--- src/rtl/row_scan_ctrl_if.sv ---
// row_scan_ctrl_if: host request/grant handshake for exclusive row access
interface row_scan_ctrl_if;
  logic       req;
  logic [2:0] req_addr;
  logic       done;
  logic       gnt;
  modport master (output req, req_addr, done, input gnt);
  modport slave (input req, req_addr, done, output gnt);
endinterface

--- src/rtl/row_scan_ctrl.sv ---
// row_scan_ctrl: scans a 3-to-8 row decoder with dwell/blanking and grants rows to a host at row boundaries
module row_scan_ctrl #(
  parameter int NROWS     = 8,
  parameter int DWELL_W   = 8,
  parameter int BLANK_CYC = 2
) (
  input  logic               clk,
  input  logic               nreset,
  input  logic               en,
  input  logic [DWELL_W-1:0] dwell,
  row_scan_ctrl_if.slave     host,
  output logic [2:0]         addr,
  output logic               nen,
  output logic               frame_tick,
  output logic               busy
);
  localparam int BW = $clog2(BLANK_CYC + 1);
  localparam logic [BW-1:0] BLANK_LAST = BW'(BLANK_CYC - 1);
  localparam logic [BW-1:0] B_ONE = BW'(1);
  localparam logic [DWELL_W-1:0] D_ONE = DWELL_W'(1);
  localparam logic [2:0] LAST_ROW = 3'(NROWS - 1);
  localparam logic [3:0] NR = 4'(NROWS);

  typedef enum logic [1:0] {IDLE, ACTIVE, BLANK, HOST} state_t;

  state_t             state, state_n;
  logic [2:0]         row, row_n, addr_n, nxt_row;
  logic               resume, resume_n, nen_n, gnt_n, tick_n, host_off;
  logic [DWELL_W-1:0] dcnt, dcnt_n, dwell_ld;
  logic [BW-1:0]      bcnt, bcnt_n;

  assign dwell_ld = (dwell == '0) ? '0 : dwell - D_ONE;
  assign host_off = {1'b0, host.req_addr} >= NR;
  assign nxt_row  = resume ? row : (row == LAST_ROW ? 3'd0 : row + 3'd1);

  // next state and next registered outputs; host is only admitted from IDLE or at a blank exit
  always_comb begin
    state_n  = state;
    row_n    = row;
    resume_n = resume;
    dcnt_n   = dcnt;
    bcnt_n   = bcnt;
    addr_n   = addr;
    nen_n    = nen;
    gnt_n    = host.gnt;
    tick_n   = 1'b0;
    unique case (state)
      IDLE: begin
        if (host.req) begin
          state_n = HOST;
          addr_n  = host.req_addr;
          nen_n   = host_off;
          gnt_n   = 1'b1;
        end else if (en) begin
          state_n = ACTIVE;
          row_n   = 3'd0;
          addr_n  = 3'd0;
          nen_n   = 1'b0;
          dcnt_n  = dwell_ld;
        end
      end
      ACTIVE: begin
        if (dcnt == '0) begin
          state_n = BLANK;
          nen_n   = 1'b1;
          bcnt_n  = BLANK_LAST;
        end else begin
          dcnt_n = dcnt - D_ONE;
        end
      end
      BLANK: begin
        if (bcnt != '0) begin
          bcnt_n = bcnt - B_ONE;
        end else if (host.req) begin
          state_n = HOST;
          addr_n  = host.req_addr;
          nen_n   = host_off;
          gnt_n   = 1'b1;
        end else if (!en) begin
          state_n  = IDLE;
          row_n    = 3'd0;
          addr_n   = 3'd0;
          resume_n = 1'b0;
        end else begin
          state_n  = ACTIVE;
          row_n    = nxt_row;
          addr_n   = nxt_row;
          nen_n    = 1'b0;
          dcnt_n   = dwell_ld;
          resume_n = 1'b0;
          tick_n   = !resume && row == LAST_ROW;
        end
      end
      HOST: begin
        if (host.done) begin
          state_n  = BLANK;
          gnt_n    = 1'b0;
          nen_n    = 1'b1;
          resume_n = 1'b1;
          bcnt_n   = BLANK_LAST;
        end
      end
    endcase
  end

  // state and all outputs registered; reset blanks the decoder and drops the grant immediately
  always_ff @(posedge clk or negedge nreset) begin
    if (!nreset) begin
      state      <= IDLE;
      row        <= 3'd0;
      resume     <= 1'b0;
      dcnt       <= '0;
      bcnt       <= '0;
      addr       <= 3'd0;
      nen        <= 1'b1;
      host.gnt   <= 1'b0;
      frame_tick <= 1'b0;
      busy       <= 1'b0;
    end else begin
      state      <= state_n;
      row        <= row_n;
      resume     <= resume_n;
      dcnt       <= dcnt_n;
      bcnt       <= bcnt_n;
      addr       <= addr_n;
      nen        <= nen_n;
      host.gnt   <= gnt_n;
      frame_tick <= tick_n;
      busy       <= state_n != IDLE;
    end
  end
endmodule
--- src/flat_wrapper.sv ---
// flat-port wrapper written by rule: the top's interface ports become plain ports
module row_scan_ctrl_flat 
#(
  parameter int NROWS     = 8,
  parameter int DWELL_W   = 8,
  parameter int BLANK_CYC = 2
)
  (clk, nreset, en, dwell, addr, nen, frame_tick, busy, host_req, host_req_addr, host_done, host_gnt);
  row_scan_ctrl_if host_i ();
  input  logic clk;
  input  logic nreset;
  input  logic en;
  input  logic [DWELL_W-1:0] dwell;
  output logic [2:0] addr;
  output logic nen;
  output logic frame_tick;
  output logic busy;
  input wire logic [$bits(host_i.req)-1:0] host_req;
  input wire logic [$bits(host_i.req_addr)-1:0] host_req_addr;
  input wire logic [$bits(host_i.done)-1:0] host_done;
  output wire logic [$bits(host_i.gnt)-1:0] host_gnt;
  assign host_i.req = host_req;
  assign host_i.req_addr = host_req_addr;
  assign host_i.done = host_done;
  assign host_gnt = host_i.gnt;
  row_scan_ctrl #(.NROWS(NROWS), .DWELL_W(DWELL_W), .BLANK_CYC(BLANK_CYC)) u_core (.clk(clk), .nreset(nreset), .en(en), .dwell(dwell), .host(host_i), .addr(addr), .nen(nen), .frame_tick(frame_tick), .busy(busy));
endmodule
--- config.mk ---
export PLATFORM = asap7
export DESIGN_NAME = row_scan_ctrl_flat
export DESIGN_NICKNAME = d
export VERILOG_FILES = /design/src/rtl/row_scan_ctrl_if.sv /design/src/rtl/row_scan_ctrl.sv /design/src/flat_wrapper.sv
export SDC_FILE = /design/constraint.sdc
export NUM_CORES = 1
export LEC_CHECK = 0
export BUFFER_PORTS_ARGS = -buffer_cell BUFx2_ASAP7_75t_R
export CAP_MARGIN = 10
export CORE_ASPECT_RATIO = 0.75
export CORE_MARGIN = 1
export CORE_UTILIZATION = 63
export CORNER = BC
export CTS_CLUSTER_SIZE = 28
export DETAILED_ROUTE_END_ITERATION = 10
export PLACE_DENSITY = 0.95
export SLEW_MARGIN = 20
export SYNTH_ARGS = -nofsm -noshare
export SYNTH_HDL_FRONTEND = slang
export SYNTH_SLANG_ARGS = --single-unit
--- constraint.sdc ---
# times in ps, capacitances in fF
create_clock -name clk -period 490 [get_ports clk]
set_input_delay 24.5 -clock clk [delete_from_list [all_inputs] [get_ports clk]]
set_output_delay 24.5 -clock clk [all_outputs]
set_load 2 [all_outputs]
== After elaboration in Yosys (flattened, before gate mapping) ==
Cells that the tools add are included.
Word-level totals
  register bits: 23
  latch bits: 0
  bits in writable memories: 0
  ROM bits: 0
  input port bits: 16
  output and inout port bits: 7
  word-level logic and storage cells: 93
  memories kept: 0
Cells by class
  $add $sub $neg: 4
  multipliers: 0
  divide/modulo/power cells: 0
  magnitude comparators: 0
  equal/unequal tests: 13
  shifts and indexed selects: 0
  multiplexer cells: 47
  bitwise gates (word level): 0
  reduce and logical (&&, ||, !) cells: 19
Operator list (number)
  two-way mux 8 bit: 5
  two-way mux 3 bit: 10
  case mux 8 bit (3 select lines): 1
  two-way mux 2 bit: 9
  zero test 8 bit: 2
  subtractor 8 x 1 -> 8 bit (second input constant): 2
  two-way mux 1 bit: 15
  inequality test 2 bit (second input constant): 6
  case mux 3 bit (2 select lines): 2
  AND reduction 3 bit: 4
  nonzero test 3 bit: 3
  case mux 2 bit (4 select lines): 1
  AND reduction 4 bit: 2
  nonzero test 2 bit: 4
  case mux 2 bit (3 select lines): 1
  AND reduction 5 bit: 1
  == test 2 bit (second input constant): 2
  inequality test 2 x 1 -> 1 bit (second input constant): 2
  case mux 1 bit (4 select lines): 1
  adder 3 x 1 -> 3 bit (second input constant): 1
  == test 3 bit (second input constant): 1
  inequality test 3 bit (second input constant): 1
  case mux 1 bit (3 select lines): 1
  == test 2 x 1 -> 1 bit (second input constant): 1
  5 further kinds: 5

== Longest topological paths before layout ==
Gate-level depths: netlist of run 1.
  depth after elaboration: 7
  mapped depth: 5
  gate-level depth less buffers: 4

== Worst setup path before layout of run 1 ==
Ideal clock, no wire load.
  path type: register to register
  from: reg u_core.dcnt[0]
  to: reg u_core.dcnt[0]
  library setup time: 15.2 ps
  arrival: 173.2 ps
  required time: 474.8 ps
  slack: 301.6 ps
  cell stages (with the launch flop): 6
  buffers on the path: 1
  clock period less this slack: 188.4 ps
  cell sequence: DFFASRHQNx1 AND4x1 BUFx6f AOI211x1 OA222x2 AOI21x1
Between the ends
  word-level cells in the longest chain between the ends: 4
  elaborated cells on any way between the ends: 9
  classes of those cells: add/sub: 1; eq/ne: 1; mux: 5; reduce/logical: 2
Ends and longest elaborated chain
  start, declared: line row_scan_ctrl.sv:29  | logic [DWELL_W-1:0] dcnt, dcnt_n, dwell_ld;
  start signal, assigned: line row_scan_ctrl.sv:123  | dcnt <= dcnt_n;
  branches (longest 4 deep; another with subtractor 8 x 1 -> 8 bit)
Parallel ways; which one is timed is not known. The select of a mux whose other input is x is not followed.
A chain may end at the register's enable or synchronous reset.

== Worst setup path in the final report of run 1 ==
  from: reg u_core.state[0]
  to: reg u_core.dcnt[2]
Between the ends
  word-level cells in the longest chain between the ends: 3
  elaborated cells on any way between the ends: 8
  classes of those cells: eq/ne: 4; mux: 1; reduce/logical: 3
Ends and longest elaborated chain
  start, declared: line row_scan_ctrl.sv:26  | state_t state, state_n;
  start signal, assigned: line row_scan_ctrl.sv:120  | state <= state_n;
  == test 2 bit, or another cell as far along: line row_scan_ctrl.sv:47  | unique case (state)
  inequality test 2 bit (no source line) / nonzero test 3 bit (equally long branches)
  AND reduction 3 bit (no source line)
Several ways; a longest one is shown, not always the timed one.

==> results of run 1 <==
[power breakdown]
| group | switching, mW | internal (mW) |
|---|---|---|
| clock | 0.0212 | 0.0222 |
| sequential | 0.0488 | 0.111 |
| combinational | 0.110 | 0.113 |
| total | 0.180 | 0.246 |
[metrics by stage]
| stage | area (um2) | setup slack, ps | instances | utilization | total power, mW |
|---|---|---|---|---|---|
| after floorplan | 25.15 | 301.6 | 196 | - | 0.3520 |
| after global placement | 27.34 | 264.4 | 250 | 0.7476 | 0.3780 |
| after detailed placement | 27.34 | 260.7 | 250 | 0.7476 | 0.3822 |
| after CTS | 27.86 | 257.1 | 255 | 0.7620 | 0.4252 |
| after global routing | 27.86 | 246.9 | 255 | 0.7620 | 0.4406 |
| final | 27.86 | 252.0 | 255 | 0.7620 | 0.4259 |
[area by class of cell]
| class | instances | area share |
|---|---|---|
| well taps | 38 | 0.03977 |
| multi-input cells | 115 | 0.4887 |
| flip-flops and latches | 23 | 0.3129 |
| repair buffers | 23 | 0.06018 |
| clock buffers | 4 | 0.01622 |
| inverters | 29 | 0.04605 |
| tie cells | 23 | 0.03611 |
[placed cells by master, fill, tap and decap left out, types with 3 or more instances in the layout]
cell and n:
INVx1 28, BUFx2 26, DFFASRHQNx1 23, TIEHIx1 23, AND3x1 10, AOI21x1 10, AND2x2 9, AO21x1 7
NAND2x1 7, OR3x1 6, OA21x2 6, OR4x1 6, AND4x1 5, XOR2x2 5, OAI21x1 4, OAI22x1 4
OA222x2 4, OA211x2 3, OA22x2 3
[registers in the layout, summed over array words and instances, names as in the netlist, 2 cells and up]
signal        flops
u_core.addr       3
u_core.bcnt       2
u_core.dcnt       8
u_core.row        3
u_core.state      2
[timing repair]
action                                 in CTS  in global routing
endpoints found under the hold margin      22                  0
hold buffers                                1                  0
setup buffers                               0                  0
[worst max-delay path, cell delays in order (launching register included)]
cell and delay [ps]:
DFFASRHQNx1 90, INVx1 44, OR4x1 44, NAND2x1 22, OA21x2 21
[path summary, 6_finish.rpt]
check / start / to / slack (ps) / depth (start not counted)
min: nreset / u_core.state[0] / 4 / 2
min in group clk: host_req_addr[2] / u_core.addr[2] / 10 / 4
min reg2reg: u_core.addr[2] / u_core.addr[2] / 39 / 1
max reg2reg: u_core.state[0] / u_core.dcnt[2] / 252 / 4
max in group asynchronous: nreset / u_core.nen / 450 / 2
max: u_core.state[0] / u_core.dcnt[2] / 252 / 4
[logic make-up after synthesis]
logic type	count (synthesis)	synth area share
DFF	23	0.3605
AOI/OAI and AO/OA	55	0.3062
and+or+nand+nor	53	0.2104
other	1	0.001808
xor gates and xnor gates	7	0.04641
buffers and inverters	35	0.07474
[metal layers]
metal,vias to the layer above,track usage
M1,696,-
M2,989,0.2084
M3,129,0.1700
M4,19,0.02680
M5,0,0.02797
M6,0,0
M7,-,0
==> metrics.md, run 1 <==
| Metric | Value |
|---|---|
| Tmin final | `approximately 240 ps` |
| FF/Latch Area | `8.719 um2` |
| Die Ht | `7.366 um` |
| Clock sinks | `23` |
| Core area | `~37 um2` |
| Crit end category | `flip-flop` |
| Antenna-violating nets left | `0` |
| Gr usage total | `0.08868` |
| Gr ovfl total | `0` |
| Setup Skew | `between 3 and 4 ps` |
| Antenna Cells | `0` |
| Initial Util | `0.6615` |
| Ranking of synthesized cells by instance count | `INVx1, DFFASRHQNx1, AND3x1, AOI21x1, AND2x2` |
| Element type at the critical path start | `flip-flop` |
| Run status | `complete, no violations` |
| Syn Area/Cell | `0.1390 um2` |
| Post-Synthesis Cells | `between 150 and 200` |
| Max-cap violations | `0` |
| WL final | `450 um` |
| Top Layer Used | `M5` |
| Nets@finish | `between 200 and 250` |
| Slew HR | `0.6556` |
| Vias in the first global route | `1690` |
| I/O Buffers | `22` |
| Synth Register Bits | `23` |
| Via density | `7.188` |
| Fin Setup TNS | `0 ps` |
| Latest clock arrival within the worst-skew pair | `36 ps` |
| Die footprint | `between 60 and 70 um2` |
| Count of final setup violators | `0` |
| Post-synthesis sequential area ratio | `0.3605` |
| Pwr dens | `15290 nW/um2` |
| Total number of vias | `1833` |
| Final Hold Vio Count | `0` |
| Area of the multi-input gates | `around 14 um2` |
| First-pass iteration count of the detailed router | `3` |
| Hold Worst Slack | `3.606 ps` |
| Synth warnings | `1` |
| CP Data Arrival Time | `261 ps` |
| Max Slew Vio Count | `0` |
| Global-route wire length before repair | `between 700 and 800 um` |
| Least-Margin Pin Slew | `around 110 ps` |
| Tcrit/Tclk final | `0.4857` |
| Critical Path RT | `slightly above 500 ps` |
| Worst vdd ir | `about 4.0 mV` |
| Share of the synthesized area in the top cell type | `0.3605` |
| Area grow syn2layout | `15.19%` |
| Count leader, synth | `INVx1` |
| Clock tree buffer depth | `2` |
| Post-CTS Resized | `0` |
| Fraction of layout instances using a drive strength above 1 | `0.3180` |
| Horiz. Die Dim | `9.154 um` |
| Initial drt markers | `70` |
| Top cells by area, synth | `DFFASRHQNx1, INVx1, AOI21x1, AND3x1, XOR2x2` |
| Routed M4 length | `~60 um` |
| Worst Path Max Fanout | `19` |
| HP Class | `in2async` |
| Critical path class | `reg2reg` |
| Clock slew at reported path FFs | `~28 ps` |
| Netlist cell types | `39` |
| Largest net degree at the start of global routing | `24` |
| Cts bufs inserted | `3` |
| Filler Cells Inserted | `~180` |
| Area leader, netlist | `DFFASRHQNx1` |
| DRC | `0` |
| M3 wire len | `about 210 um` |
| LEAKAGE | `about 14 nW` |
| Synth Flop Type | `DFFASRHQNx1` |
| Io pins | `23` |
| Number of placement rows | `19` |
| RSZ-0062 raised after global routing | `no` |
| Post-Syn Area | `24.19 um2` |
| CTS tree | `done` |
| Gpl congestion | `~0.53` |
| FMAX | `4201 MHz` |
| M2 Wirelength | `~170 um` |
| CTS H-tree lvls | `1` |
| HPWL after DPL | `356.1 um` |
| Asr flop ratio synth | `1.000` |
| Avg WL per Cell | `1.765 um` |
| Clock root buffer | `BUFx2` |
Power figures use the tool's default switching activity.
==> run 2, diff against run 1 <==
Settings changed: CORE_UTILIZATION 63 to 53, PLACE_DENSITY 0.95 to 0.88.
Clock period 490 ps to 190 ps, I/O delays scaled along.
==> run 2 against run 1 <==
Clock power increased to 2.6 times the previous value. Maximum frequency grew 30%. Total power increased to 2.7 times the previous value. Global-route usage decreased by 1.2 points. First-iteration DRC count down 26%. Count of clock-buffer cells in the layout stayed put. Critical path type unchanged. Non-clock buffer count grew 20.
==> metrics.md, run 2 (synthesized netlist as in run 1, its figures left out) <==
| Metric | Value |
|---|---|
| Worst vdd ir | `10.59 mV (+170%)` |
| Critical Path RT | `214 ps (-299 ps)` |
| Hold Worst Slack | `0.9279 ps (-2.679 ps)` |
| CP peak stage delay | `62 ps (-28 ps)` |
| Cts bufs inserted | `3 (unchanged)` |
| I/O Buffers | `22 (unchanged)` |
| Largest Register | `u_core.dcnt` |
| Filler Cells Inserted | `216 (+18%)` |
| Commonest non-fill, non-tap cells in the layout | `BUFx2, INVx1, DFFASRHQNx1, TIEHIx1` |
| Clk pwr share | `0.097 (-0.005)` |
| Tcrit/Tclk final | `0.9633 (+0.4776)` |
| Sw frac | `0.4108 (-0.01121)` |
| Sequential power share | `0.306 (-0.068)` |
| Clock sinks | `23 (unchanged)` |
| HP Class | `in2reg` |
| Crit. Startpoint | `u_core.state[1]` |
| Routed M4 length | `60 um (unchanged)` |
| Gr ovfl total | `0 (unchanged)` |
| Top flop regs | `u_core.dcnt (8), u_core.addr (3), u_core.row (3)` |
| Crit-path slowest cell | `DFFASRHQNx1` |
| CP Data Arrival Time | `207 ps (-54 ps)` |
| Initial drt markers | `52 (-26%)` |
| Antenna Cells | `0 (unchanged)` |
| Global-route wire length before repair | `768 um (+0.66%)` |
| WL final | `461 um (+2.4%)` |
| Number of placement rows | `21 (+2)` |
| Largest register FFs | `8 (unchanged)` |
| Layout Cells excl Fill | `279 (+9.4%)` |
| Antenna-violating nets left | `0 (unchanged)` |
| M2 Wirelength | `173 um (+4.2%)` |
| Sw Pwr | `0.4789 mW (+170%)` |
| Most common cell after layout, fill and taps aside | `BUFx2` |
| Logic pwr share | `0.596 (+0.072)` |
| CTS tree | `done` |
| FMAX | `5464 MHz (+30%)` |
| LEAKAGE | `14.77 nW (+9.1%)` |
| Dpl ws | `6.151 ps (-254.5 ps)` |
| Area after DPL | `28.30 um2 (+3.5%)` |
| First-pass iteration count of the detailed router | `4 (+1)` |
| Slew HR | `0.7838 (+0.1282)` |
| Final Hold Vio Count | `0 (unchanged)` |
| Avg WL per Cell | `1.652 um (-6.4%)` |
| HP Start | `en` |
| Worst Path Max Fanout | `11 (-8)` |
| Crit end category | `flip-flop` |
| Least-Margin Pin Slew | `69.20 ps (-41.02 ps)` |
| Final WS setup | `6.970 ps (-245.0 ps)` |
| Die Ht | `7.850 um (+6.6%)` |
| Largest net degree at the start of global routing | `23 (-4.2%)` |
| Critical path class | `reg2reg` |
| Nets@finish | `254 (+8.5%)` |
| CTS H-tree lvls | `1 (unchanged)` |
| Pwr dens | `39310 nW/um2 (+160%)` |
| DRC | `0 (unchanged)` |
| HPWL after DPL | `350.7 um (-1.5%)` |
| Io pins | `23 (unchanged)` |
| Placed cells | `263 (+5.2%)` |
| M3 wire len | `209 um (+0.48%)` |
| Fraction of layout instances using a drive strength above 1 | `0.3797 (+0.06177)` |
| Finished Cell Area | `29.66 um2 (+6.4%)` |
| Clock root buffer | `BUFx2` |
| Initial Util | `0.5524 (-0.1090)` |
| Setup Skew | `3.484 ps (+0.07550 ps)` |
| Area grow syn2layout | `22.61%` |
| Run status | `complete, no violations` |
| Fin Setup TNS | `0 ps (unchanged)` |
| Gpl congestion | `0.5282 (-0.62%)` |
| Pint | `0.6869 mW (+180%)` |
| Count of final setup violators | `0 (unchanged)` |
| CP Cell Sequence | `BUFx3, OR3x1, OR4x1, AOI22x1, BUFx2` |
| Gr usage total | `0.07716 (-0.01152)` |
| Max-cap violations | `0 (unchanged)` |
| Clock tree buffer depth | `2 (unchanged)` |
| Horiz. Die Dim | `9.800 um (+7.1%)` |
| Core area | `43.78 um2 (+20%)` |
| Die footprint | `76.93 um2 (+14%)` |
| Total number of vias | `1923 (+4.9%)` |
| Element type at the critical path start | `flip-flop` |
| R2R Path Start | `u_core.state[1]` |
| Via density | `6.892 (-4.1%)` |
| Tmin final | `183.0 ps (-54.98 ps)` |
| Vias in the first global route | `1747 (+3.4%)` |
| RSZ-0062 raised after global routing | `no` |
| Latest clock arrival within the worst-skew pair | `36 ps (about the same)` |
| Max Slew Vio Count | `0 (unchanged)` |
| Clock slew at reported path FFs | `29 ps (about the same)` |
==> run 2: cell types whose count changed in the layout (fill, tap and decap cells not counted), sizes merged <==
| cell | change |
|---|---|
| BUF | +20 |
==> run 2: metrics by stage <==
step	utilization	total power, mW
final	0.6773	1.166
after CTS	0.6750	1.159
after global routing	0.6773	1.202
after detailed placement	0.6464	1.035
after floorplan	-	0.9078
after global placement	0.6464	1.029
==> run 2: worst paths after layout <==
kind | end | slack [ps] | cells after the start
worst max-delay path | u_core.addr[2] | 7 | 5
worst min-delay path | u_core.frame_tick | 0.9 | 3
worst max register to register | u_core.addr[2] | 7 | 5
worst min register to register | u_core.nen | 40 | 1
max in group asynchronous | u_core.dcnt[1] | 147 | 5
min in group asynchronous | u_core.nen | 8 | 5
==> run 2: metal layers <==
metal | global-route usage | share of wire
M5 | 0.01746 | 0.037
M6 | 0 | 0
M3 | 0.1485 | 0.45
M2 | 0.1890 | 0.38
M4 | 0.02190 | 0.13
M7 | 0 | 0
==> run 2: cell type report <==
| cell class | count | area (um2) | share of cell area |
|---|---|---|---|
| tie cells | 23 | 1.006 | 0.03392 |
| clock buffers | 4 | 0.4520 | 0.01524 |
| repair buffers | 43 | 3.339 | 0.1126 |
| inverters | 29 | 1.283 | 0.04326 |
| multi-input cells | 115 | 13.63 | 0.4597 |
| flip-flops and latches | 23 | 8.719 | 0.2940 |
| well taps | 42 | 1.225 | 0.04130 |
==> run 2: critical path: cells and delay by family, from the launching register on <==
kind	cells	cell delay, ps
AOI/OAI and AO/OA	1	12
buffers and inverters	2	44
and+or+nand+nor	2	53
DFF	1	62
==> run 2: timing repair <==
action / CTS / global route
gates resized for setup: 0 / 1
hold endpoints to repair: 28 / 0
setup endpoints to repair: 0 / 7
hold buffers: 11 / 0
setup buffers: 0 / 1
==> run 2: power by group through the flow <==
stage / clock network, mW / logic, mW / registers [mW]
5_1_grt: 0.118 / 0.721 / 0.362
4_1_cts: 0.114 / 0.689 / 0.357
6_report: 0.113 / 0.695 / 0.357
3_5_place_dp: 0 / 0.672 / 0.363
3_3_place_gp: 0 / 0.668 / 0.361
2_1_floorplan: 0 / 0.545 / 0.363
==> run 3, diff against run 2 <==
Settings changed: GPL_TIMING_DRIVEN from default to 0.
==> run 3 against run 2 <==
Critical path type unchanged. Global-route usage is 0.14 points lower. Register-to-register slack is essentially flat. Sequential cell count is the same.
==> metrics.md, run 3 (synthesized netlist as in run 1, its figures left out) <==
| Metric | Value |
|---|---|
| Initial drt markers | `40 (-23%)` |
| CP Data Arrival Time | `207 ps (about the same)` |
| Area grow syn2layout | `22.00%` |
| HP Start | `dwell[0]` |
| Clock tree buffer depth | `2 (unchanged)` |
| Placed cells | `259 (-1.5%)` |
| Hold Worst Slack | `1.630 ps (+0.7023 ps)` |
| Critical Path RT | `215 ps (about the same)` |
| Worst Path Max Fanout | `8 (-3)` |
| Sw Pwr | `0.4770 mW (-0.38%)` |
| Layout Cells excl Fill | `279 (unchanged)` |
| Vias in the first global route | `1707 (-2.3%)` |
| FMAX | `5499 MHz (+0.65%)` |
| Via density | `6.982 (+1.3%)` |
| Core area | `43.78 um2 (unchanged)` |
| Number of placement rows | `21 (unchanged)` |
| Element type at the critical path start | `flip-flop` |
| Clk pwr share | `0.075 (-0.022)` |
| Setup Skew | `4.854 ps (+1.370 ps)` |
| Global-route wire length before repair | `756 um (-1.6%)` |
| Largest net degree at the start of global routing | `23 (unchanged)` |
| Total number of vias | `1948 (+1.3%)` |
| CTS H-tree lvls | `1 (unchanged)` |
| Largest Register | `u_core.dcnt` |
| Final WS setup | `8.159 ps (+1.189 ps)` |
| Top flop regs | `u_core.dcnt (8), u_core.addr (3), u_core.row (3)` |
| Logic pwr share | `0.603 (+0.007)` |
| Run status | `complete, no violations` |
| FF-to-FF End | `u_core.dcnt[2]` |
| Tmin final | `181.8 ps (-1.189 ps)` |
| Least-Margin Pin Slew | `71.33 ps (+2.132 ps)` |
| I/O Buffers | `21 (-4.5%)` |
| Antenna Cells | `0 (unchanged)` |
| Gr usage total | `0.07574 (-0.001420)` |
| Dpl ws | `-13.93 ps (-20.09 ps)` |
| Initial Util | `0.5524 (unchanged)` |
| Hold Path End | `u_core.dcnt[0]` |
| Antenna-violating nets left | `0 (unchanged)` |
| Cts bufs inserted | `3 (unchanged)` |
| Io pins | `23 (unchanged)` |
| Crit end category | `flip-flop` |
| Commonest non-fill, non-tap cells in the layout | `BUFx2, INVx1, DFFASRHQNx1, TIEHIx1` |
| Sequential power share | `0.322 (+0.016)` |
| HPWL after DPL | `337.4 um (-3.8%)` |
| RSZ-0062 raised after global routing | `no` |
| Path depth of the worst reg2reg path | `5 (unchanged)` |
| R2R Path Start | `u_core.dcnt[2]` |
| Avg WL per Cell | `1.659 um (+0.43%)` |
| Nets@finish | `254 (unchanged)` |
| Hold Path Depth | `3 (unchanged)` |
| Pint | `0.6447 mW (-6.1%)` |
| Clock slew at reported path FFs | `26 ps (-2 ps)` |
| Max-cap violations | `0 (unchanged)` |
| DRC | `0 (unchanged)` |
| HP Class | `in2reg` |
| Latest clock arrival within the worst-skew pair | `37 ps (about the same)` |
| Tcrit/Tclk final | `0.9571 (-0.006260)` |
| Count of final setup violators | `0 (unchanged)` |
| Max Slew Vio Count | `0 (unchanged)` |
| Horiz. Die Dim | `9.800 um (unchanged)` |
| Clock sinks | `23 (unchanged)` |
| First-pass iteration count of the detailed router | `3 (-1)` |
| Pwr dens | `38010 nW/um2 (-3.3%)` |
| WL final | `463 um (+0.43%)` |
| Slew HR | `0.7771 (-0.006663)` |
| Worst vdd ir | `9.734 mV (-8.0%)` |
| CTS tree | `done` |
| Gr ovfl total | `0 (unchanged)` |
| LEAKAGE | `14.67 nW (-0.70%)` |
| Fraction of layout instances using a drive strength above 1 | `0.3797 (unchanged)` |
| Die footprint | `76.93 um2 (unchanged)` |
| Clock root buffer | `BUFx2` |
| Gpl congestion | `0.5299 (+0.32%)` |
| Die Ht | `7.850 um (unchanged)` |
| Final Hold Vio Count | `0 (unchanged)` |
| FF-to-FF setup slack | `8 ps (about the same)` |
| Critical path class | `reg2reg` |
| Sw frac | `0.4253 (+0.01448)` |
| Most common cell after layout, fill and taps aside | `BUFx2` |
| Filler Cells Inserted | `218 (+0.93%)` |
| Largest register FFs | `8 (unchanged)` |
==> run 3: cell count changes in the layout (fill, tap and decap cells not counted) <==
| cell | change |
|---|---|
| AND4x1 | +1 |
| AND4x2 | -1 |
| BUFx12 | -1 |
| BUFx2 | +4 |
| BUFx3 | -4 |
| BUFx6f | +1 |
| INVx1 | -1 |
| INVx2 | +1 |
==> run 3: area by class of cell <==
cell class | instances | area, um2 | share of cell area
tap | 42 | 1.225 | 0.04150
multi-input combinational | 115 | 13.62 | 0.4615
inverter | 29 | 1.298 | 0.04397
tie | 23 | 1.006 | 0.03409
timing repair buffer | 37 | 2.814 | 0.09536
buffer | 6 | 0.5395 | 0.01828
clock buffer | 4 | 0.2916 | 0.009881
sequential | 23 | 8.719 | 0.2955
==> run 3: layer usage <==
metal,global-route usage,vias up,wire length (um)
M1,-,736,-
M5,0.02095,0,14
M6,0,0,0
M2,0.1771,1046,169
M3,0.1511,143,220
M4,0.02086,23,59
M7,0,-,0
==> run 3: through the flow <==
stage          setup TNS [ps]  utilization  power (mW)  area, um2
6_report                    0       0.6740       1.122      29.51
5_1_grt                     0       0.6740       1.159      29.51
4_1_cts                     0       0.6693       1.103      29.31
3_5_place_dp           -65.34       0.6374       1.001      27.91
3_3_place_gp           -61.59       0.6374      0.9918      27.91
2_1_floorplan               0            -      0.9078      25.15
==> run 3: worst max-delay path by stage <==
| stage | from | end |
|---|---|---|
| after floorplan | u_core.dcnt[0] | u_core.dcnt[0] |
| after global placement | u_core.dcnt[0] | u_core.dcnt[0] |
| after detailed placement | u_core.dcnt[0] | u_core.dcnt[0] |
| after CTS | u_core.dcnt[0] | u_core.dcnt[2] |
| after global routing | u_core.dcnt[2] | u_core.dcnt[2] |
| final | u_core.dcnt[2] | u_core.dcnt[2] |
==> run 3: worst max-delay path, stage by stage (launching register included) <==
cell         delay, ps
DFFASRHQNx1         54
AND4x1              28
BUFx6f              16
AO211x2             30
AO221x1             26
OA21x2              16
==> run 3: power groups by stage <==
stage,Clock [mW],Combinational [mW],Sequential [mW]
3_3_place_gp,0,0.621,0.370
6_report,0.0836,0.676,0.362
3_5_place_dp,0,0.628,0.373
2_1_floorplan,0,0.545,0.363
4_1_cts,0.0836,0.652,0.367
5_1_grt,0.0896,0.702,0.367
==> run 3: what timing repair did <==
| action | CTS | global route |
|---|---|---|
| pin swaps | 0 | 1 |
| setup endpoints to repair | 6 | 9 |
| hold buffers | 12 | 0 |
| endpoints found under the hold margin | 29 | 0 |
| gates resized for setup | 0 | 2 |
| setup buffers | 2 | 2 |
